This run uses the IHP SG13G2 PDK with a modified .lib file. The gates' delay, capacitance and power values were changed, so the results differ from those of the original IHP SG13G2. The other PDK files (.lef, .gds, wire RC) are unchanged.

[config.mk]
export PLATFORM = ihp-sg13g2
export DESIGN_NAME = fifo_rd_ctrl
export DESIGN_NICKNAME = d
export VERILOG_FILES = /design/src/rtl/fifo_rd_pkg.sv /design/src/rtl/fifo_rd_skid.sv /design/src/rtl/fifo_rd_ctrl.sv
export SDC_FILE = /design/constraint.sdc
export NUM_CORES = 1
export LEC_CHECK = 0
export BUFFER_PORTS_ARGS = -buffer_cell sg13g2_buf_2
export CORE_ASPECT_RATIO = 0.7
export CORE_UTILIZATION = 44
export DETAILED_ROUTE_END_ITERATION = 12
export LIB_FILES = /design/modified/sg13g2_stdcell_typ_1p20V_25C.lib
export PLACE_DENSITY = 0.65
export SETUP_SLACK_MARGIN = 0.5
export SLEW_MARGIN = 20
export SYNTH_ARGS = -nofsm -noshare
export SYNTH_HDL_FRONTEND = slang
export SYNTH_HIERARCHICAL = 1
export SYNTH_SLANG_ARGS = --single-unit
[constraint.sdc]
create_clock -name rclk -period 3.6 [get_ports rclk]
set_clock_uncertainty 0.2 [all_clocks]
set_input_delay 0 -clock rclk [delete_from_list [all_inputs] [get_ports rclk]]
set_output_delay 0 -clock rclk [all_outputs]
set_load 0.02 [all_outputs]
[src/rtl/fifo_rd_pkg.sv]
// fifo_rd_pkg
//   Shared types and defaults for the fifo1 read-side controller.
//   state_t : controller FSM states (IDLE, DRAIN, FLUSH)
//   DSIZE_DEF / CNTW_DEF : default data and burst-count widths
//   ERRW : width of the optional sequence-checker error counter
//   (the checker is built only when FIFO_RD_CHECK_EN is defined)
package fifo_rd_pkg;

  typedef enum logic [1:0] {
    IDLE  = 2'd0,
    DRAIN = 2'd1,
    FLUSH = 2'd2
  } state_t;

  localparam int DSIZE_DEF = 8;
  localparam int CNTW_DEF  = 8;
  localparam int ERRW      = 8;

endpackage

[src/rtl/fifo_rd_skid.sv]
// fifo_rd_skid
//   Two-entry valid/ready buffer sitting between the fifo1 pop strobe and
//   the downstream stream.
//   Handshake: a word moves downstream on any rising clk where
//   m_valid & m_ready; m_data is held stable while m_valid & !m_ready.
//   Ports:
//     clk, rst_n  clock, synchronous active-low reset
//     push        capture push_data this cycle (caller guarantees cnt<2 or a pop)
//     push_data   word to capture
//     cnt         number of held words (0..2), registered
//     m_valid     head entry is valid
//     m_data      head entry
//     m_ready     downstream accepts the head entry
module fifo_rd_skid
  import fifo_rd_pkg::*;
#(
  parameter int DSIZE = DSIZE_DEF
) (
  input  logic             clk,
  input  logic             rst_n,
  input  logic             push,
  input  logic [DSIZE-1:0] push_data,
  output logic [1:0]       cnt,
  output logic             m_valid,
  output logic [DSIZE-1:0] m_data,
  input  logic             m_ready
);

  logic [DSIZE-1:0] head_q;
  logic [DSIZE-1:0] tail_q;
  logic [1:0]       cnt_q;
  logic             pop;

  assign pop     = (cnt_q != 2'd0) && m_ready;
  assign cnt     = cnt_q;
  assign m_valid = (cnt_q != 2'd0);
  assign m_data  = head_q;

  always_ff @(posedge clk) begin
    if (!rst_n) begin
      head_q <= '0;
      tail_q <= '0;
      cnt_q  <= 2'd0;
    end else begin
      case ({push, pop})
        2'b10: begin
          if (cnt_q == 2'd0) begin
            head_q <= push_data;
            cnt_q  <= 2'd1;
          end else if (cnt_q == 2'd1) begin
            tail_q <= push_data;
            cnt_q  <= 2'd2;
          end
        end
        2'b01: begin
          head_q <= tail_q;
          cnt_q  <= cnt_q - 2'd1;
        end
        2'b11: begin
          // Count unchanged; the new word lands behind whatever remains.
          if (cnt_q == 2'd1) begin
            head_q <= push_data;
          end else begin
            head_q <= tail_q;
            tail_q <= push_data;
          end
        end
        default: ;
      endcase
    end
  end

endmodule

[src/rtl/fifo_rd_ctrl.sv]
// fifo_rd_ctrl
//   Read-side controller for the fifo1 async FIFO (rclk domain). A start
//   drains burst_len words from fifo1 into a 2-entry skid buffer, which
//   presents them on a valid/ready stream; done pulses once every word has
//   been handed downstream.
//   Optional feature macro: FIFO_RD_CHECK_EN adds an incrementing-sequence
//   checker with ports seq_err and err_cnt.
//   Ports:
//     rclk, rrst_n      clock, synchronous active-low reset
//     rdata, rempty     fifo1 read data / empty flag
//     rinc              pop strobe to fifo1
//     start, burst_len  burst request (honoured in IDLE only) and word count
//     busy, done        burst in progress / 1-cycle completion pulse
//     m_valid, m_data, m_ready  downstream stream
//     seq_err, err_cnt  sticky mismatch flag and saturating count (checker only)
module fifo_rd_ctrl
  import fifo_rd_pkg::*;
#(
  parameter int DSIZE = DSIZE_DEF,
  parameter int CNTW  = CNTW_DEF
`ifdef FIFO_RD_CHECK_EN
  , parameter int CHK_SEED = 1
`endif
) (
  input  logic             rclk,
  input  logic             rrst_n,
  input  logic [DSIZE-1:0] rdata,
  input  logic             rempty,
  output logic             rinc,
  input  logic             start,
  input  logic [CNTW-1:0]  burst_len,
  output logic             busy,
  output logic             done,
  output logic             m_valid,
  output logic [DSIZE-1:0] m_data,
  input  logic             m_ready
`ifdef FIFO_RD_CHECK_EN
  , output logic            seq_err,
  output logic [ERRW-1:0]  err_cnt
`endif
);

  state_t          state_q;
  state_t          state_d;
  logic [CNTW-1:0] remaining_q;
  logic            done_q;
  logic            done_d;
  logic            rinc_c;
  logic            start_ok;
  logic [1:0]      skid_cnt;
  logic            skid_pop;

  assign start_ok = (state_q == IDLE) && start && (burst_len != '0);
  assign skid_pop = m_valid && m_ready;

  // rinc depends on registered state only, so m_ready never reaches it
  // combinationally.
  always_comb begin
    state_d = state_q;
    done_d  = 1'b0;
    rinc_c  = 1'b0;
    case (state_q)
      IDLE: begin
        if (start) begin
          if (burst_len != '0) state_d = DRAIN;
          else                 done_d  = 1'b1;
        end
      end
      DRAIN: begin
        rinc_c = !rempty && (skid_cnt != 2'd2) && (remaining_q != '0);
        if (rinc_c && (remaining_q == CNTW'(1))) state_d = FLUSH;
      end
      FLUSH: begin
        // Leave as soon as the last held word is handed off, even when
        // that handoff happens this very cycle.
        if ((skid_cnt == 2'd0) || ((skid_cnt == 2'd1) && skid_pop)) begin
          state_d = IDLE;
          done_d  = 1'b1;
        end
      end
      default: state_d = IDLE;
    endcase
  end

  always_ff @(posedge rclk) begin
    if (!rrst_n) begin
      state_q     <= IDLE;
      remaining_q <= '0;
      done_q      <= 1'b0;
    end else begin
      state_q <= state_d;
      done_q  <= done_d;
      if (start_ok)    remaining_q <= burst_len;
      else if (rinc_c) remaining_q <= remaining_q - CNTW'(1);
    end
  end

  assign rinc = rinc_c;
  assign busy = (state_q != IDLE);
  assign done = done_q;

  fifo_rd_skid #(
    .DSIZE (DSIZE)
  ) u_skid (
    .clk       (rclk),
    .rst_n     (rrst_n),
    .push      (rinc_c),
    .push_data (rdata),
    .cnt       (skid_cnt),
    .m_valid   (m_valid),
    .m_data    (m_data),
    .m_ready   (m_ready)
  );

`ifdef FIFO_RD_CHECK_EN
  logic [DSIZE-1:0] expected_q;
  logic             seq_err_q;
  logic [ERRW-1:0]  err_cnt_q;

  always_ff @(posedge rclk) begin
    if (!rrst_n) begin
      expected_q <= '0;
      seq_err_q  <= 1'b0;
      err_cnt_q  <= '0;
    end else if (start_ok) begin
      expected_q <= DSIZE'(CHK_SEED);
      seq_err_q  <= 1'b0;
      err_cnt_q  <= '0;
    end else if (rinc_c) begin
      expected_q <= expected_q + DSIZE'(1);
      if (rdata != expected_q) begin
        seq_err_q <= 1'b1;
        if (err_cnt_q != '1) err_cnt_q <= err_cnt_q + ERRW'(1);
      end
    end
  end

  assign seq_err = seq_err_q;
  assign err_cnt = err_cnt_q;
`endif

endmodule

[ihp-sg13g2_excerpts/config.mk]
# Excerpt of ihp-sg13g2/config.mk
# A value set with ?= is a default, which the design's own settings replace.
export DONT_USE_CELLS += \
sg13g2_lgcp_1 \
sg13g2_sighold \
sg13g2_slgcp_1 \
sg13g2_dfrbp_2
export MIN_ROUTING_LAYER    ?= Metal2
export MAX_ROUTING_LAYER    ?= Metal5
[ihp-sg13g2_excerpts/tech.lef]
# Excerpt of ihp-sg13g2/lef/sg13g2_tech.lef
LAYER Metal2
  TYPE ROUTING ;
  DIRECTION VERTICAL ;
  PITCH 0.48 ;
  WIDTH 0.20 ;
END Metal2
LAYER Metal3
  TYPE ROUTING ;
  DIRECTION HORIZONTAL ;
  PITCH 0.42 ;
  WIDTH 0.20 ;
END Metal3
LAYER Metal4
  TYPE ROUTING ;
  DIRECTION VERTICAL ;
  PITCH 0.48 ;
  WIDTH 0.20 ;
END Metal4
LAYER Metal5
  TYPE ROUTING ;
  DIRECTION HORIZONTAL ;
  PITCH 0.42 ;
  WIDTH 0.20 ;
END Metal5
# Excerpt of ihp-sg13g2/lef/sg13g2_stdcell.lef
SITE CoreSite
  CLASS CORE ;
  SIZE 0.48 BY 3.78 ;
END CoreSite
[ihp-sg13g2_excerpts/setRC.tcl]
# Excerpt of ihp-sg13g2/setRC.tcl
# kohm/um and pF/um, for estimates until the routed wires are extracted.
set_layer_rc -layer Metal2 -resistance 2.53519E-03 -capacitance 1.69121E-04
set_layer_rc -layer Metal3 -resistance 1.54329E-03 -capacitance 1.82832E-04
set_layer_rc -layer Metal4 -resistance 6.31424E-04 -capacitance 1.66454E-04
set_layer_rc -layer Metal5 -resistance 6.84051E-04 -capacitance 8.57431E-05
set_wire_rc -signal -resistance 2.07259E-03 -capacitance 1.73072E-04
set_wire_rc -clock -resistance 2.48603E-03 -capacitance 1.44812E-04
[ihp-sg13g2_excerpts/modified/cells.lib]
/* Modified .lib (not the original IHP SG13G2 values) */
/* Excerpt of the modified library that the flow read. It holds, for a selection of cell families,
   the type with the most total area after synthesis of run 1. It also covers part of the worst
   setup path after layout of run 1. Delay tables are given for some arcs of that path, cut to the
   rows and columns near its slews and loads. Where several tables fit an arc's edges, the slowest
   sets its delay; tables that set no delay on this path are left out. Further tables are examples,
   with their first few index points only. Other cells, attributes and tables are omitted. */
/* /design/modified/sg13g2_stdcell_typ_1p20V_25C.lib (modified) */
library (sg13g2_stdcell_typ_1p20V_25C) {
  delay_model : table_lookup;
  capacitive_load_unit (1,pf);
  leakage_power_unit : "1pW";
  time_unit : "1ns";
  voltage_unit : "1V";
  nom_voltage : 1.2;
  power_lut_template (POWER_7x7ds1) {
    variable_1 : input_transition_time;
    variable_2 : total_output_net_capacitance;
  }
  lu_table_template (TIMING_DELAY_7x7ds1) {
    variable_1 : input_net_transition;
    variable_2 : total_output_net_capacitance;
  }
  power_lut_template (passive_POWER_7x1ds1) {
    variable_1 : input_transition_time;
  }
  cell (sg13g2_a21oi_1) {
    area : 9.072;
    cell_leakage_power : 140.807;
    pin (Y) {
      direction : "output";
      function : "!((A1*A2)+B1)";
      max_capacitance : 0.3;
      timing () {
        related_pin : "B1";
        timing_sense : negative_unate;
        timing_type : combinational;
        when : "(A1 * !A2)";
        cell_rise (TIMING_DELAY_7x7ds1) {
          index_1 ("0.0186, 0.0966, 0.174");
          index_2 ("0.0234, 0.039");
          values ( \
            "0.149421, 0.225506", \
            "0.17902, 0.255314", \
            "0.207247, 0.284337" \
          );
        }
      }
    }
    pin (A1) {
      direction : "input";
      capacitance : 0.00319476;
      rise_capacitance : 0.00316508;
      fall_capacitance : 0.00322444;
    }
    pin (A2) {
      direction : "input";
      capacitance : 0.00323246;
      rise_capacitance : 0.00328157;
      fall_capacitance : 0.00318335;
    }
    pin (B1) {
      direction : "input";
      capacitance : 0.00305099;
      rise_capacitance : 0.00312573;
      fall_capacitance : 0.00297626;
    }
  }
  cell (sg13g2_and2_1) {
    area : 9.072;
    cell_leakage_power : 273.844;
    pin (X) {
      direction : "output";
      function : "(A*B)";
      max_capacitance : 0.3;
      timing () {
        related_pin : "A";
        timing_sense : positive_unate;
        timing_type : combinational;
        cell_rise (TIMING_DELAY_7x7ds1) {
          index_1 ("0.0186, 0.0966");
          index_2 ("0.001, 0.0234");
          values ( \
            "0.0722643, 0.147239", \
            "0.107351, 0.183387" \
          );
        }
      }
    }
    pin (A) {
      direction : "input";
      capacitance : 0.0031782;
      rise_capacitance : 0.00318046;
      fall_capacitance : 0.00317593;
    }
    pin (B) {
      direction : "input";
      capacitance : 0.00317015;
      rise_capacitance : 0.00323687;
      fall_capacitance : 0.00310343;
    }
  }
  cell (sg13g2_buf_2) {
    area : 9.072;
    cell_leakage_power : 181.545;
    pin (X) {
      direction : "output";
      function : "A";
      max_capacitance : 0.6;
      timing () {
        related_pin : "A";
        timing_sense : positive_unate;
        timing_type : combinational;
        cell_rise (TIMING_DELAY_7x7ds1) {
          index_1 ("0.0186, 0.0966");
          index_2 ("0.001, 0.0468");
          values ( \
            "0.0381264, 0.0858174", \
            "0.0635857, 0.112012" \
          );
        }
      }
    }
    pin (A) {
      direction : "input";
      capacitance : 0.00366696;
      rise_capacitance : 0.0037282;
      fall_capacitance : 0.00360573;
    }
  }
  cell (sg13g2_dfrbpq_1) {
    area : 48.9888;
    cell_leakage_power : 638.145;
    pin (Q) {
      direction : "output";
      function : "IQ";
      max_capacitance : 0.3;
      timing () {
        related_pin : "CLK";
        timing_sense : non_unate;
        timing_type : rising_edge;
        cell_fall (TIMING_DELAY_7x7ds1) {
          index_1 ("0.0186, 0.0966");
          index_2 ("0.001, 0.0234");
          values ( \
            "0.0910282, 0.12338", \
            "0.113217, 0.145643" \
          );
        }
      }
    }
    pin (CLK) {
      direction : "input";
      capacitance : 0.00337901;
      rise_capacitance : 0.00362261;
      fall_capacitance : 0.00309481;
      internal_power () {
        rise_power (passive_POWER_7x1ds1) {
          index_1 ("0.0186, 0.0966");
          values ( \
            "0.0101631, 0.00980766" \
          );
        }
      }
    }
    pin (D) {
      direction : "input";
      capacitance : 0.00173194;
      rise_capacitance : 0.00171963;
      fall_capacitance : 0.00174426;
    }
    pin (RESET_B) {
      direction : "input";
      capacitance : 0.00620573;
      rise_capacitance : 0.00621784;
      fall_capacitance : 0.00619562;
    }
    ff (IQ,IQN) {
      clear : "RESET_B'";
      clocked_on : "CLK";
      next_state : "D";
    }
  }
  cell (sg13g2_inv_1) {
    area : 5.4432;
    cell_leakage_power : 80.0141;
    pin (Y) {
      direction : "output";
      function : "!(A)";
      max_capacitance : 0.3;
      timing () {
        related_pin : "A";
        timing_sense : negative_unate;
        timing_type : combinational;
        cell_rise (TIMING_DELAY_7x7ds1) {
          index_1 ("0.0186, 0.0966");
          index_2 ("0.001, 0.0234, 0.039");
          values ( \
            "0.0183026, 0.0755582, 0.114042", \
            "0.0354517, 0.113367, 0.153384" \
          );
        }
      }
    }
    pin (A) {
      direction : "input";
      capacitance : 0.00349829;
      rise_capacitance : 0.00356142;
      fall_capacitance : 0.00343517;
    }
  }
  cell (sg13g2_mux2_1) {
    area : 18.144;
    cell_leakage_power : 421.24;
    pin (X) {
      direction : "output";
      function : "(!S*A0)+(S*A1)";
      max_capacitance : 0.3;
      timing () {
        related_pin : "S";
        timing_sense : negative_unate;
        timing_type : combinational;
        when : "(A0 * !A1)";
        cell_fall (TIMING_DELAY_7x7ds1) {
          index_1 ("0.6408, 1.263, 2.5074");
          index_2 ("0.001, 0.0234, 0.039");
          values ( \
            "0.22547, 0.280914, 0.311485", \
            "0.2774, 0.333447, 0.363985", \
            "0.346865, 0.404305, 0.43499" \
          );
        }
      }
      internal_power () {
        related_pin : "S";
        rise_power (POWER_7x7ds1) {
          index_1 ("0.0186, 0.0966, 0.174");
          index_2 ("0.001, 0.0234, 0.039");
          values ( \
            "0.00508299, 0.00529613, 0.00531153", \
            "0.00503184, 0.00523417, 0.00526687", \
            "0.00501437, 0.00517705, 0.00521154" \
          );
        }
      }
    }
    pin (A0) {
      direction : "input";
      capacitance : 0.00314202;
      rise_capacitance : 0.00319;
      fall_capacitance : 0.00309403;
    }
    pin (A1) {
      direction : "input";
      capacitance : 0.00325961;
      rise_capacitance : 0.0033074;
      fall_capacitance : 0.00321182;
    }
    pin (S) {
      direction : "input";
      capacitance : 0.00570685;
      rise_capacitance : 0.00575915;
      fall_capacitance : 0.00565455;
    }
  }
  cell (sg13g2_nand2b_1) {
    area : 9.072;
    cell_leakage_power : 244.374;
    pin (Y) {
      direction : "output";
      function : "!(!A_N*B)";
      max_capacitance : 0.3;
      timing () {
        related_pin : "B";
        timing_sense : negative_unate;
        timing_type : combinational;
        cell_fall (TIMING_DELAY_7x7ds1) {
          index_1 ("0.0966, 0.174, 0.3294");
          index_2 ("0.001, 0.0234, 0.039");
          values ( \
            "0.067286, 0.184763, 0.256132", \
            "0.0829685, 0.218714, 0.293639", \
            "0.103408, 0.274747, 0.358854" \
          );
        }
      }
    }
    pin (A_N) {
      direction : "input";
      capacitance : 0.00255609;
      rise_capacitance : 0.00259019;
      fall_capacitance : 0.00252198;
    }
    pin (B) {
      direction : "input";
      capacitance : 0.00344892;
      rise_capacitance : 0.00358383;
      fall_capacitance : 0.00331403;
    }
  }
  cell (sg13g2_nand2b_2) {
    area : 14.5152;
    pin (Y) {
      direction : "output";
      function : "!(!A_N*B)";
      max_capacitance : 0.6;
      timing () {
        related_pin : "A_N";
        timing_sense : positive_unate;
        timing_type : combinational;
        cell_fall (TIMING_DELAY_7x7ds1) {
          index_1 ("0.0186, 0.0966");
          index_2 ("0.001, 0.0468");
          values ( \
            "0.092635, 0.207056", \
            "0.134626, 0.249294" \
          );
        }
      }
    }
    pin (A_N) {
      direction : "input";
      capacitance : 0.00250764;
      rise_capacitance : 0.00254458;
      fall_capacitance : 0.0024707;
    }
    pin (B) {
      direction : "input";
      capacitance : 0.00640185;
      rise_capacitance : 0.00650755;
      fall_capacitance : 0.00629615;
    }
  }
  cell (sg13g2_nor2_1) {
    area : 7.2576;
    cell_leakage_power : 180.773;
    pin (Y) {
      direction : "output";
      function : "!(A+B)";
      max_capacitance : 0.3;
      timing () {
        related_pin : "A";
        timing_sense : negative_unate;
        timing_type : combinational;
        cell_rise (TIMING_DELAY_7x7ds1) {
          index_1 ("0.0186, 0.0966, 0.174");
          index_2 ("0.001, 0.0234, 0.039");
          values ( \
            "0.0268467, 0.110667, 0.168125", \
            "0.0419908, 0.130586, 0.188237", \
            "0.0502195, 0.147965, 0.206353" \
          );
        }
      }
      internal_power () {
        related_pin : "B";
        rise_power (POWER_7x7ds1) {
          index_1 ("0.0186, 0.0966");
          index_2 ("0.001, 0.0234, 0.039");
          values ( \
            "0.00143851, 0.00170757, 0.00170918", \
            "0.00138479, 0.00154445, 0.00156732" \
          );
        }
      }
    }
    pin (A) {
      direction : "input";
      capacitance : 0.00325353;
      rise_capacitance : 0.00322303;
      fall_capacitance : 0.00328402;
    }
    pin (B) {
      direction : "input";
      capacitance : 0.00312339;
      rise_capacitance : 0.00320226;
      fall_capacitance : 0.00304451;
    }
  }
  cell (sg13g2_o21ai_1) {
    area : 9.072;
    cell_leakage_power : 143.103;
    pin (Y) {
      direction : "output";
      function : "!((A1+A2)*B1)";
      max_capacitance : 0.3;
      timing () {
        related_pin : "A1";
        timing_sense : negative_unate;
        timing_type : combinational;
        cell_rise (TIMING_DELAY_7x7ds1) {
          index_1 ("0.0966, 0.174");
          index_2 ("0.0234, 0.039, 0.0648");
          values ( \
            "0.279075, 0.396402, 0.589642", \
            "0.309304, 0.427061, 0.620529" \
          );
        }
      }
    }
    pin (A1) {
      direction : "input";
      capacitance : 0.0034727;
      rise_capacitance : 0.00356811;
      fall_capacitance : 0.00337729;
    }
    pin (A2) {
      direction : "input";
      capacitance : 0.00344082;
      rise_capacitance : 0.00363337;
      fall_capacitance : 0.00324827;
    }
    pin (B1) {
      direction : "input";
      capacitance : 0.00330592;
      rise_capacitance : 0.00339861;
      fall_capacitance : 0.00321323;
    }
  }
  cell (sg13g2_or3_2) {
    area : 14.5152;
    pin (X) {
      direction : "output";
      function : "(A+B+C)";
      max_capacitance : 0.6;
      timing () {
        related_pin : "B";
        timing_sense : positive_unate;
        timing_type : combinational;
        cell_fall (TIMING_DELAY_7x7ds1) {
          index_1 ("0.0186, 0.0966");
          index_2 ("0.001, 0.0468, 0.078");
          values ( \
            "0.115199, 0.179769, 0.208612", \
            "0.135574, 0.200378, 0.229573" \
          );
        }
      }
    }
    pin (A) {
      direction : "input";
      capacitance : 0.00315454;
      rise_capacitance : 0.00316466;
      fall_capacitance : 0.00314442;
    }
    pin (B) {
      direction : "input";
      capacitance : 0.00307628;
      rise_capacitance : 0.00311872;
      fall_capacitance : 0.00303383;
    }
    pin (C) {
      direction : "input";
      capacitance : 0.00292399;
      rise_capacitance : 0.0030439;
      fall_capacitance : 0.00280407;
    }
  }
  cell (sg13g2_or4_1) {
    area : 14.5152;
    cell_leakage_power : 264.352;
    pin (X) {
      direction : "output";
      function : "(A+B+C+D)";
      max_capacitance : 0.3;
    }
    pin (A) {
      direction : "input";
      capacitance : 0.00315718;
      rise_capacitance : 0.00317324;
      fall_capacitance : 0.00314111;
    }
    pin (B) {
      direction : "input";
      capacitance : 0.00304652;
      rise_capacitance : 0.00308935;
      fall_capacitance : 0.00300371;
    }
    pin (C) {
      direction : "input";
      capacitance : 0.00300656;
      rise_capacitance : 0.00306875;
      fall_capacitance : 0.00294437;
    }
    pin (D) {
      direction : "input";
      capacitance : 0.00290639;
      rise_capacitance : 0.00303362;
      fall_capacitance : 0.00277917;
    }
  }
  cell (sg13g2_tiehi) {
    area : 7.2576;
    cell_leakage_power : 72.5826;
    pin (L_HI) {
      direction : "output";
      function : "1";
    }
  }
}
The following results are with the modified .lib, not the original.
Word level (Yosys, flattened, before mapping)
Cells that the tools add are included.
W data, S select, Z words.
- $add $sub $neg: 2
- eq/ne operators: 16
- mux-type cells: 21
- reduce and logical (&&, ||, !) cells: 23
- operator list (kind ; count):
    $mux W8 ; 6
    $pmux W8 S3 ; 1
    $pmux W8 S2 ; 1
    $reduce_bool A8 Y1 ; 2
    $mux W2 ; 6
    $ne A2 B2 Y1 const B ; 6
    $reduce_bool A2 Y1 ; 5
    $eq A8 B1 Y1 const B ; 1
    $sub A8 B1 Y8 const B ; 1
    $logic_and A1 B1 Y1 ; 7
    $eq A2 B1 Y1 const B ; 3
    $eq A2 B2 Y1 const B ; 3
    $pmux W2 S3 ; 1
    $logic_not A2 Y1 ; 2
    $mux W1 ; 4
    $ne A2 B1 Y1 const B ; 2
    $pmux W2 S2 ; 1
    $reduce_and A2 Y1 ; 2
    $reduce_and A4 Y1 ; 1
    $ne A3 B1 Y1 const B ; 1
    $reduce_and A3 Y1 ; 1
    $reduce_bool A3 Y1 ; 1
    $pmux W1 S2 ; 1
    $sub A2 B1 Y2 const B ; 1
    2 further kinds ; 2
- bits in registers: 29
- bits of input ports: 21
- word-level logic and storage cells: 68

Logic depth before layout (Yosys ltp)
Gate-level depths: netlist of run 1.
- word-level depth: 7
- mapped depth: 8
- mapped depth without buffers: 7

By module
The synthesis of run 1 kept the hierarchy.
- modules (own cells, without submodules) (module ; times used ; cells an instance ; area an instance (sq um) ; seq. area each (sq um)):
    fifo_rd_skid ; 1 ; 125 ; 1981.3 ; 881.8
    fifo_rd_ctrl ; 1 ; 90 ; 1299.1 ; 538.9

Worst setup path after synthesis of run 1
OpenSTA, ideal clock, no wires.
- path kind: reg2reg
- start: register state_q[1]
- end: register u_skid.tail_q[0]
- setup time: 0.071 ns
- arrival: 1.101 ns
- required time: 3.329 ns
- path slack: 2.228 ns
- stages on the path, launching flop included: 8
- buffers on the path: 1
- path through: dfrbpq_1 -> nand2b_2 -> or3_2 -> a21oi_1 -> nand2b_1 -> o21ai_1 -> buf_4 -> mux2_1
- cells in the longest elaborated chain, start to end: 5
- ends and longest elaborated chain (what ; RTL line ; RTL):
    from (decl) ; fifo_rd_ctrl.sv:43 ; state_t state_q;
    from (signal assigned) ; fifo_rd_ctrl.sv:91 ; state_q <= state_d;
    $eq A2 B1 Y1 * ; fifo_rd_ctrl.sv:62 ; case (state_q)
    $mux W1 * ; fifo_rd_ctrl.sv:62 ;
    named net rinc ; fifo_rd_ctrl.sv:29 ; output logic rinc,
    $eq A2 B2 Y1 ; fifo_rd_skid.sv:45 ; case ({push, pop})
    $ne A2 B2 Y1 (no line) or $reduce_bool A2 Y1 (tied branches) ; - ;
    $reduce_and A3 Y1 (no line) ; - ;
    to (signal assigned) ; fifo_rd_skid.sv:51 ; tail_q <= push_data;
    to (signal assigned) ; fifo_rd_skid.sv:65 ; tail_q <= push_data;
    to (decl) ; fifo_rd_skid.sv:30 ; logic [DSIZE-1:0] tail_q;
Mark *: on every way through the listed nets, which the timed path passes. The rest lies on a longest branch.
A chain may end at the register's enable or synchronous reset.

Final worst setup path of run 1
- start: register state_q[1]
- end: register u_skid.tail_q[7]
- cells in the longest elaborated chain, start to end: 5
- ends and longest elaborated chain (what ; RTL line):
    $eq A2 B1 Y1 * ; fifo_rd_ctrl.sv:62
    $mux W1 * ; fifo_rd_ctrl.sv:62
    $eq A2 B2 Y1 ; fifo_rd_skid.sv:45
    $ne A2 B2 Y1 (no line) or $reduce_bool A2 Y1 (tied branches) ; -
    $reduce_and A3 Y1 (no line) ; -
Every way passes the cells marked *; elsewhere a longest branch is shown, timed or not.

Cells and area after synthesis of run 1, for the excerpt's cell types
- instances and area (cell ; count ; total area (sq um)):
    dfrbpq_1 ; 29 ; 1420.7
    mux2_1 ; 16 ; 290.3
    nor2_1 ; 26 ; 188.7
    and2_1 ; 19 ; 172.4
    a21oi_1 ; 18 ; 163.3
    o21ai_1 ; 17 ; 154.2
    nand2b_1 ; 14 ; 127.0
    buf_2 ; 5 ; 45.4
    or4_1 ; 3 ; 43.5
    inv_1 ; 6 ; 32.7
    nand2b_2 ; 2 ; 29.0
    or3_2 ; 1 ; 14.5
    tiehi ; 2 ; 14.5
    types not in the excerpt (18) ; 57 ; 584.2
    all cells ; 215 ; 3280.4

Slew, load and delay along the final worst setup path of run 1
Extracted parasitics: loads include the wires, and delays are computed at the effective capacitance, not at the whole load.
- path kind: reg2reg
- clock arrival at the launching flip-flop: 0.1544 ns
- arc by arc (cell ; pins ; edges ; wire delay to the input (ns) ; input transition (ns) ; fanout ; load (pF) ; cell delay (ns) ; arrival at the output (ns)):
    dfrbpq_1 ; CLK -> Q ; rise -> fall ; 0.0000 ; 0.0259 ; 5 ; 0.0196 ; 0.1199 ; 0.2742
    nand2b_2 ; A_N -> Y ; fall -> fall ; 0.0002 ; 0.0401 ; 5 ; 0.0244 ; 0.1626 ; 0.4370
    or3_2 ; B -> X ; fall -> fall ; 0.0002 ; 0.0964 ; 4 ; 0.0173 ; 0.1586 ; 0.5958
    a21oi_1 ; B1 -> Y ; fall -> rise ; 0.0000 ; 0.0436 ; 7 ; 0.0310 ; 0.1957 ; 0.7916
    nand2b_1 ; B -> Y ; rise -> fall ; 0.0003 ; 0.2303 ; 4 ; 0.0158 ; 0.1888 ; 0.9807
    o21ai_1 ; A1 -> Y ; fall -> rise ; 0.0001 ; 0.1411 ; 8 ; 0.0642 ; 0.6025 ; 1.5833
    mux2_1 ; S -> X ; rise -> fall ; 0.0008 ; 0.7030 ; 1 ; 0.0047 ; 0.2398 ; 1.8238
- arrival: 1.8239 ns
- required time: 3.4854 ns
- path slack: 1.6615 ns

The following results are with the modified .lib, not the original.
==> results of run 1 <==
metal layers:
metal	vias up	part of all wire, %	track usage, %
Metal5	-	0	0
Metal4	0	1.9	0
Metal3	32	49	12.4
Metal2	785	49	17.4
Metal1	949	-	-
path summary, 6_finish.rpt:
path | start | endpoint | slack, ns | cells past startpoint
max | state_q[1] | u_skid/tail_q[7] | 1.66 | 6
max reg2reg | state_q[1] | u_skid/tail_q[7] | 1.66 | 6
min reg2reg | remaining_q[6] | remaining_q[6] | 0.03 | 2
min | remaining_q[6] | remaining_q[6] | 0.03 | 2
cells by family after synthesis:
| kind of cell | synth area share (%) |
|---|---|
| other cells | 0.442 |
| simple gates | 32.2 |
| mux | 8.85 |
| buf+inv | 3.93 |
| compound gates | 11.3 |
| flops | 43.3 |
cell usage after synthesis:
cell / instances
dfrbpq_1: 29
nand2_2: 1
nor2b_2: 1
a221oi_1: 2
buf_4: 2
a21oi_1: 18
nand3_1: 5
nor3_1: 11
or2_1: 2
mux2_1: 16
or3_1: 2
o21ai_1: 17
a21o_1: 1
nand3b_1: 1
or2_2: 1
or4_1: 3
inv_1: 6
and2_1: 19
buf_2: 5
nand2_1: 5
or3_2: 1
tiehi: 2
nor2b_1: 5
nand2b_1: 14
nor2_1: 26
nor4_1: 12
nand4_1: 1
a22oi_1: 1
nor4_2: 1
buf_1: 3
nand2b_2: 2
area by class of cell:
cell class              instances  area, µm²
repair buffers                 75        875
clock inverters                 3       16.3
tie cells                      29        210
clock buffers                   9        131
inverters                       6       32.7
fillers                       382       2590
flip-flops and latches         29       1420
multi-input cells             168       1720
power by group through the flow:
| stage | sequential, W | combinational, W | clock, W |
|---|---|---|---|
| floorplan | 0.000445 | 0.0000642 | 0 |
| global placement | 0.000442 | 0.000102 | 0 |
| detailed placement | 0.000442 | 0.000102 | 0 |
| CTS | 0.000439 | 0.000122 | 0.000166 |
| global route | 0.000441 | 0.000136 | 0.000183 |
| finish | 0.000440 | 0.000124 | 0.000162 |
critical path: stages, from the launching register on:
cell and delay (ns):
dfrbpq_1 0.12, nand2b_2 0.16, or3_2 0.16, a21oi_1 0.20
nand2b_1 0.19, o21ai_1 0.60, mux2_1 0.24
metrics by stage:
stage,cells,total power (W)
after CTS,319,0.000727
after floorplan,242,0.000509
after detailed placement,277,0.000544
final,319,0.000725
after global routing,319,0.000760
after global placement,277,0.000543
registers in the layout, indices dropped and copies added, names as in the netlist:
register and cells:
remaining_q 8, u_skid/m_data 8, u_skid/tail_q 8, state_q 2, u_skid/cnt 2, done 1
cell usage in the layout (no fill, tap or decap):
cell | synthesis | layout
nor2b_2 | 1 | 1
nand2b_1 | 14 | 14
nor2_1 | 26 | 26
or2_1 | 2 | 2
nor4_2 | 1 | 1
or2_2 | 1 | 1
nand3b_1 | 1 | 1
nor3_1 | 11 | 11
or4_1 | 3 | 3
tiehi | 2 | 29
buf_2 | 5 | 32
buf_4 | 2 | 9
or3_1 | 2 | 2
dlygate4sd3_1 | 0 | 30
and2_1 | 19 | 19
a221oi_1 | 2 | 2
nand2b_2 | 2 | 2
mux2_1 | 16 | 16
nand3_1 | 5 | 5
or3_2 | 1 | 1
nand2_2 | 1 | 1
dfrbpq_1 | 29 | 29
buf_1 | 3 | 13
nor4_1 | 12 | 12
nand2_1 | 5 | 5
inv_1 | 6 | 9
nand4_1 | 1 | 1
nor2b_1 | 5 | 5
a21o_1 | 1 | 1
o21ai_1 | 17 | 17
a22oi_1 | 1 | 1
a21oi_1 | 18 | 18
repair_timing:
action / 4_1_cts / 5_1_grt
endpoints found under the hold margin: 29 / 0
setup endpoints to repair: 0 / 0
hold buffers: 30 / 0
==> run_results.csv, run 1 <==
group,metric,value,unit
drt,ant_nets,0,
synth,ys_seq_area_share,43.3,%
sta,setup_viol,0,
placement,io_buffers,32,
pwr,powerDensity,165,mW/mm²
floorplan,die-width,138,µm
cells_and_area,final_area,0.00440,mm²
placement,dp_hpwl,5260,µm
placement,pre_cts_ws,1.68,ns
sta,max_freq,0.516,GHz
sta,final_hold_viol_count,0,
cells_and_area,n_antenna_cell,0,
clock_network,cts_buffers,9,
floorplan,dieArea,0.0148,mm²
pwr,p_sw_share,24.8,%
synth,syn_inst,215,
clock_network,cts_tree,"done",
min_path,min-delay-path-class,"reg2reg",
critical_path,critical_path_class,"reg2reg",
clock_network,clock_sinks,29,
floorplan,initial_utilization,46.9,%
sta,worst_pin_slew,0.703,ns
pwr,leakagePower,237,nW
pwr,power.switching,0.000180,W
synth,synth_cell_type_count,31,
pwr,p_clk_share,22.3,%
critical_path,start_kind,"flop",
drt,first_pass_iters,4,
synth,synth.top_cell.area_share,43.3,%
critical_path,worstPathArrival,1.82,ns
grt,grt_start_max_net_pins,9,
cells_and_area,fin_nets,339,
run_status,status,"finished clean",
grt,gr-total-overflow,0,
pwr,seqPwrFrac,60.6,%
clock_network,clkLatencyLatePin,0.15,ns
cells_and_area,area_growth,34.2,%
clock_network,post-cts-setup-buffers,0,
grt,grt_usage,7.25,%
drt,wl_metal3,3540,µm
drt,wl_metal2,3500,µm
sta,slew_headroom,72.0,%
drt,drc_errors,0,
critical_path,end_kind,"flop",
job,maxCapViolCount,0,
sta,tns,0,ns
grt,grt_pass1_vias,1939,
grt,grt_pass1_wl,11400,µm
pwr,p_int,0.000545,W
sta,fin_crit,1.94,ns
placement,gp_congestion,0.467,
sta,setup_ws,1.66,ns
drt,vias,1766,
synth,synth_area_leader_cell,"dfrbpq_1",
floorplan,coreArea,0.00699,mm²
synth,synth_warnings,4,
drt,wl_metal4,140,µm
floorplan,die_h,107,µm
floorplan,rows,18,
clock_network,clockRootBuffer,"buf_4",
drt,routedWlPerCell,22.5,µm
floorplan,nWellTaps,0,
sta,drv_fanout,0,
clock_network,cts-resized-gates,0,
pwr,vdd_drop_max,1.34,mV
clock_network,htreeDepth,3,
drt,routed_wl,7180,µm
drt,vias_per_cell,5.54,
cells_and_area,final_layout_size_suffix_gt1_share,15.0,%
clock_network,clockBufferDepth,2,
sta,fin_hold_ws,0.0335,ns
synth,avgSynthCellArea,15.3,µm²
synth,synth-seq-cells,29,
clock_network,clk_pin_slew,0.03,ns
placement,placement.cell_area,0.00376,mm²
cells_and_area,post-route-util,63.0,%
sta,post-route-period-util,53.8,%
critical_path,critPathMaxFanout,8,
synth,ys_top_cells_by_area,"dfrbpq_1 (43%), mux2_1 (8.8%), nor2_1 (5.8%), and2_1 (5.3%), a21oi_1 (5.0%)",
sta,slew_violations,0,
grt,antenna_found_initial,0,
floorplan,floorplan.io_pins,33,
drt,drt_iter0_drc,108,
synth,syn_area,0.00328,mm²
pwr,combPwrFrac,17.1,%
critical_path,critPathRequiredTime,3.49,ns
sta,grt_setup_unrepaired,"false",
Note: power is estimated with default switching activity, not from simulation.
==> inputs of run 2 (changes only) <==
==> constraint.sdc (replaced) <==
create_clock -name rclk -period 1.9 [get_ports rclk]
set_clock_uncertainty 0.2 [all_clocks]
set_input_delay 0 -clock rclk [delete_from_list [all_inputs] [get_ports rclk]]
set_output_delay 0 -clock rclk [all_outputs]
set_load 0.02 [all_outputs]
The following results are with the modified .lib, not the original.
==> run_results.csv, run 2 (synthesis results as in run 1) <==
group,metric,value,unit
clock_network,cts_tree,"done",
grt,gr-total-overflow,0,
clock_network,clock_sinks,29,
drt,routedWlPerCell,23.0,µm
floorplan,die-width,138,µm
floorplan,coreArea,0.00699,mm²
pwr,powerDensity,312,mW/mm²
min_path,min-delay-path-class,"reg2reg",
cells_and_area,layout_common_cells,"buf_2 (33), dfrbpq_1 (29), tiehi (29)",
sta,setup_viol,0,
cells_and_area,post-route-util,62.6,%
clock_network,cts_buffers,9,
placement,io_buffers,32,
drt,vias_per_cell,5.73,
critical_path,critPathMaxFanout,8,
pwr,vdd_drop_max,2.43,mV
sta,worst_pin_slew,0.165,ns
clock_network,htreeDepth,3,
placement,pre_cts_ws,0.290,ns
floorplan,nWellTaps,0,
floorplan,rows,18,
pwr,power,0.00137,W
drt,vias,1822,
sta,fin_crit,1.34,ns
drt,first_pass_iters,4,
floorplan,die_h,107,µm
critical_path,cpMaxStageDelayCell,"dlygate4sd3_1",
sta,tns,0,ns
critical_path,start_kind,"input port",
placement,gp_congestion,0.467,
sta,final_hold_viol_count,0,
run_status,status,"finished clean",
pwr,leakagePower,240,nW
clock_network,clk_pin_slew,0.03,ns
sta,drv_fanout,0,
clock_network,clkLatencyLatePin,0.16,ns
sta,max_freq,0.744,GHz
floorplan,dieArea,0.0148,mm²
sta,setup_ws,0.555,ns
sta,slew_violations,0,
cells_and_area,area_growth,33.4,%
sta,post-route-period-util,70.8,%
cells_and_area,final_layout_size_suffix_gt1_share,16.4,%
critical_path,worstPathCellList,"dlygate4sd3_1 -> buf_2 -> nor4_1 -> nand2_1 -> nand2_2 -> nand2_1 -> o21ai_1 -> dlygate4sd3_1",
grt,grt_pass1_vias,1863,
drt,drc_errors,0,
drt,drt_iter0_drc,108,
job,maxCapViolCount,0,
critical_path,critical_path_class,"in2reg",
drt,routed_wl,7330,µm
clock_network,clockBufferDepth,2,
grt,grt_usage,7.24,%
cells_and_area,fill_cells,376,
sta,slew_headroom,93.4,%
drt,ant_nets,0,
cells_and_area,final_common_cell,"buf_2",
critical_path,end_kind,"flop",
clock_network,clockRootBuffer,"buf_4",
critical_path,regToRegSetupSlack,0.57,ns
critical_path,max_stage_delay,0.27,ns
floorplan,floorplan.io_pins,33,
cells_and_area,fin_nets,338,
grt,grt_pass1_wl,11300,µm
grt,antenna_found_initial,0,
critical_path,critPathRequiredTime,1.79,ns
floorplan,initial_utilization,46.9,%
critical_path,worstPathArrival,1.23,ns
placement,dp_hpwl,5210,µm
cells_and_area,n_antenna_cell,0,
grt,grt_start_max_net_pins,9,
sta,grt_setup_unrepaired,"true",
==> run 2: cell count changes in the layout (fill, tap and decap cells not counted) <==
cell	previous run	this run
buf_2	32	33
nand2_2	1	2
buf_4	9	10
dlygate4sd3_1	30	26
a21oi_2	0	1
buf_1	13	14
nand2_1	5	4
a21oi_1	18	17
==> run 2: where the power goes <==
| group | switching [W] | internal, W |
|---|---|---|
| Sequential | 0.0000240 | 0.000807 |
| Combinational | 0.000140 | 0.0000896 |
| Clock | 0.000177 | 0.000128 |
==> run 2: per-stage QoR <==
stage | hold slack, ns | cells | area [µm²]
after floorplan | -0.130 | 242 | 3480
after global placement | -0.0483 | 278 | 3770
after detailed placement | -0.0516 | 278 | 3770
after CTS | 0.0243 | 317 | 4360
after global routing | 0.0550 | 318 | 4380
final | 0.0255 | 318 | 4380
==> run 2: final timing paths <==
path / startpoint / to / cells after the start
min reg2reg: remaining_q[6] / remaining_q[6] / 2
min: remaining_q[6] / remaining_q[6] / 2
max reg2reg: state_q[1] / remaining_q[5] / 7
max: burst_len[1] / remaining_q[7] / 8
==> run 2: critical path, delay by kind of cell <==
family | cells | cell delay, ns
compound gates | 1 | 0.13
simple gates | 4 | 0.53
buf+inv | 3 | 0.59
==> run 2: final cells by class <==
type	instances	area [µm²]	area share [%]
sequential	29	1420	32.5
inverter	6	32.7	0.746
multi-input combinational	168	1730	39.4
clock buffer	9	131	2.99
clock inverter	3	16.3	0.373
tie	29	210	4.81
timing repair buffer	74	840	19.2
==> run 2: routing by layer <==
metal	wire length, µm	track usage, %
Metal5	0	0
Metal4	379	0
Metal2	3390	17.8
Metal3	3560	12.1
==> run 2: what timing repair did <==
item | in CTS | in global routing
hold buffers | 26 | 0
gates resized for setup | 2 | 2
setup endpoints to repair | 8 | 11
setup buffers | 1 | 1
hold endpoints to repair | 29 | 0
==> inputs of run 3 (changes only) <==
--- a/config.mk
+++ b/config.mk
@@ -10,7 +10,7 @@
 export CORE_UTILIZATION = 44
 export DETAILED_ROUTE_END_ITERATION = 12
 export LIB_FILES = /design/modified/sg13g2_stdcell_typ_1p20V_25C.lib
-export PLACE_DENSITY = 0.65
+export PLACE_DENSITY = 0.68
 export SETUP_SLACK_MARGIN = 0.5
 export SLEW_MARGIN = 20
 export SYNTH_ARGS = -nofsm -noshare
==> constraint.sdc (replaced) <==
create_clock -name rclk -period 1.15 [get_ports rclk]
set_clock_uncertainty 0.2 [all_clocks]
set_input_delay 0 -clock rclk [delete_from_list [all_inputs] [get_ports rclk]]
set_output_delay 0 -clock rclk [all_outputs]
set_load 0.02 [all_outputs]
The following results are with the modified .lib, not the original.
==> run_results.csv, run 3 (synthesis results as in run 1) <==
group,metric,value,unit
clock_network,cts_tree,"done",
sta,slew_headroom,92.9,%
min_path,min-delay-path-class,"in2reg",
sta,max_freq,0.778,GHz
sta,tns,-1.39,ns
job,maxCapViolCount,0,
floorplan,coreArea,0.00699,mm²
cells_and_area,area_growth,56.6,%
floorplan,die-width,138,µm
sta,fin_hold_ws,-0.0603,ns
placement,io_buffers,32,
clock_network,cts_buffers,9,
cells_and_area,final_common_cell,"buf_1",
pwr,leakagePower,208,nW
critical_path,worstPathCellList,"nand2b_2 -> or3_2 -> a21oi_2 -> buf_2 -> nand3_1 -> o21ai_1 -> buf_4 -> mux2_1",
grt,antenna_found_initial,0,
run_status,violations,"negative hold slack, negative setup slack",
grt,grt_pass1_wl,12200,µm
clock_network,htreeDepth,3,
sta,post-route-period-util,112,%
floorplan,rows,18,
drt,ant_nets,0,
floorplan,nWellTaps,0,
drt,wl_metal3,4080,µm
grt,grt_usage,7.62,%
clock_network,clock_sinks,29,
grt,gr-total-overflow,0,
sta,grt_setup_unrepaired,"true",
floorplan,initial_utilization,46.9,%
drt,vias_per_cell,5.93,
grt,grt_pass1_vias,2054,
critical_path,critPathRequiredTime,1.03,ns
clock_network,clkLatencyLatePin,0.16,ns
sta,fin_crit,1.29,ns
clock_network,clockRootBuffer,"buf_4",
critical_path,start_kind,"flop",
sta,setup_ws,-0.135,ns
cells_and_area,fin_nets,380,
grt,grt_start_max_net_pins,9,
sta,drv_fanout,0,
sta,worst_pin_slew,0.177,ns
drt,wl_metal2,4480,µm
floorplan,die_h,107,µm
clock_network,clk_pin_slew,0.03,ns
cells_and_area,layout_common_cells,"buf_1 (45), buf_2 (41), tiehi (29)",
pwr,vdd_drop_max,5.36,mV
pwr,powerDensity,477,mW/mm²
critical_path,end_kind,"flop",
pwr,power,0.00245,W
drt,drc_errors,0,
drt,routed_wl,9380,µm
drt,drt_iter0_drc,179,
sta,slew_violations,0,
drt,wl_metal4,812,µm
placement,pre_cts_ws,-0.0350,ns
critical_path,max_stage_delay,0.14,ns
cells_and_area,n_antenna_cell,0,
sta,setup_viol,19,
drt,routedWlPerCell,25.8,µm
sta,final_hold_viol_count,9,
floorplan,dieArea,0.0148,mm²
critical_path,worstPathArrival,1.17,ns
critical_path,critPathMaxFanout,8,
placement,gp_congestion,0.477,
critical_path,regToRegSetupSlack,-0.14,ns
cells_and_area,final_layout_size_suffix_gt1_share,32.4,%
critical_path,critical_path_class,"reg2reg",
run_status,status,"finished, violations left",
drt,vias,2160,
drt,first_pass_iters,4,
floorplan,floorplan.io_pins,33,
placement,dp_hpwl,5440,µm
clock_network,clockBufferDepth,2,
critical_path,cpMaxStageDelayCell,"or3_2",
-- run 3: worst paths after layout --
check	from	to	cells after the start
min	rempty	remaining_q[5]	5
min reg2reg	u_skid/cnt[0]	u_skid/cnt[0]	2
max reg2reg	state_q[1]	u_skid/tail_q[4]	8
max	state_q[1]	u_skid/tail_q[4]	8
-- run 3: worst max-delay path: cells and delay by family (launching register included) --
| kind | cells | cell delay [ns] |
|---|---|---|
| muxes | 1 | 0.14 |
| AOI/OAI and AO/OA | 2 | 0.18 |
| buffers and inverters | 2 | 0.21 |
| and+or+nand+nor | 3 | 0.38 |
| DFF | 1 | 0.11 |
-- run 3: report_power, final --
| part | switching, W | internal [W] |
|---|---|---|
| Sequential | 0.0000355 | 0.00134 |
| Clock | 0.000308 | 0.000240 |
| Combinational | 0.000320 | 0.000213 |
-- run 3: final cells by class --
class,count,area (µm²)
Clock inverter,3,16.3
Tie cell,29,210
Fill cell,294,1850
Timing Repair Buffer,116,1310
Inverter,6,45.4
Sequential cell,29,1430
Clock buffer,13,160
Multi-Input combinational cell,168,1960
-- run 3: per-stage QoR --
stage	cell area, µm²	util [%]	instances
floorplan	3550	-	242
global placement	3980	57.0	299
detailed placement	3980	57.0	299
CTS	4760	68.2	355
global route	5140	73.5	364
finish	5140	73.5	364
-- run 3: what timing repair did --
action / 4_1_cts / 5_1_grt
setup endpoints to repair: 32 / 32
hold buffers: 17 / 1
gates resized for setup: 27 / 43
setup buffers: 23 / 8
pin swaps: 18 / 16
endpoints found under the hold margin: 29 / 21
-- run 3: layer usage --
| layer | up-vias | global-route usage (%) | share of wire, % |
|---|---|---|---|
| Metal5 | - | 0 | 0.15 |
| Metal4 | 6 | 0.201 | 8.7 |
| Metal3 | 136 | 12.7 | 43 |
| Metal2 | 976 | 18.5 | 48 |
| Metal1 | 1042 | - | - |
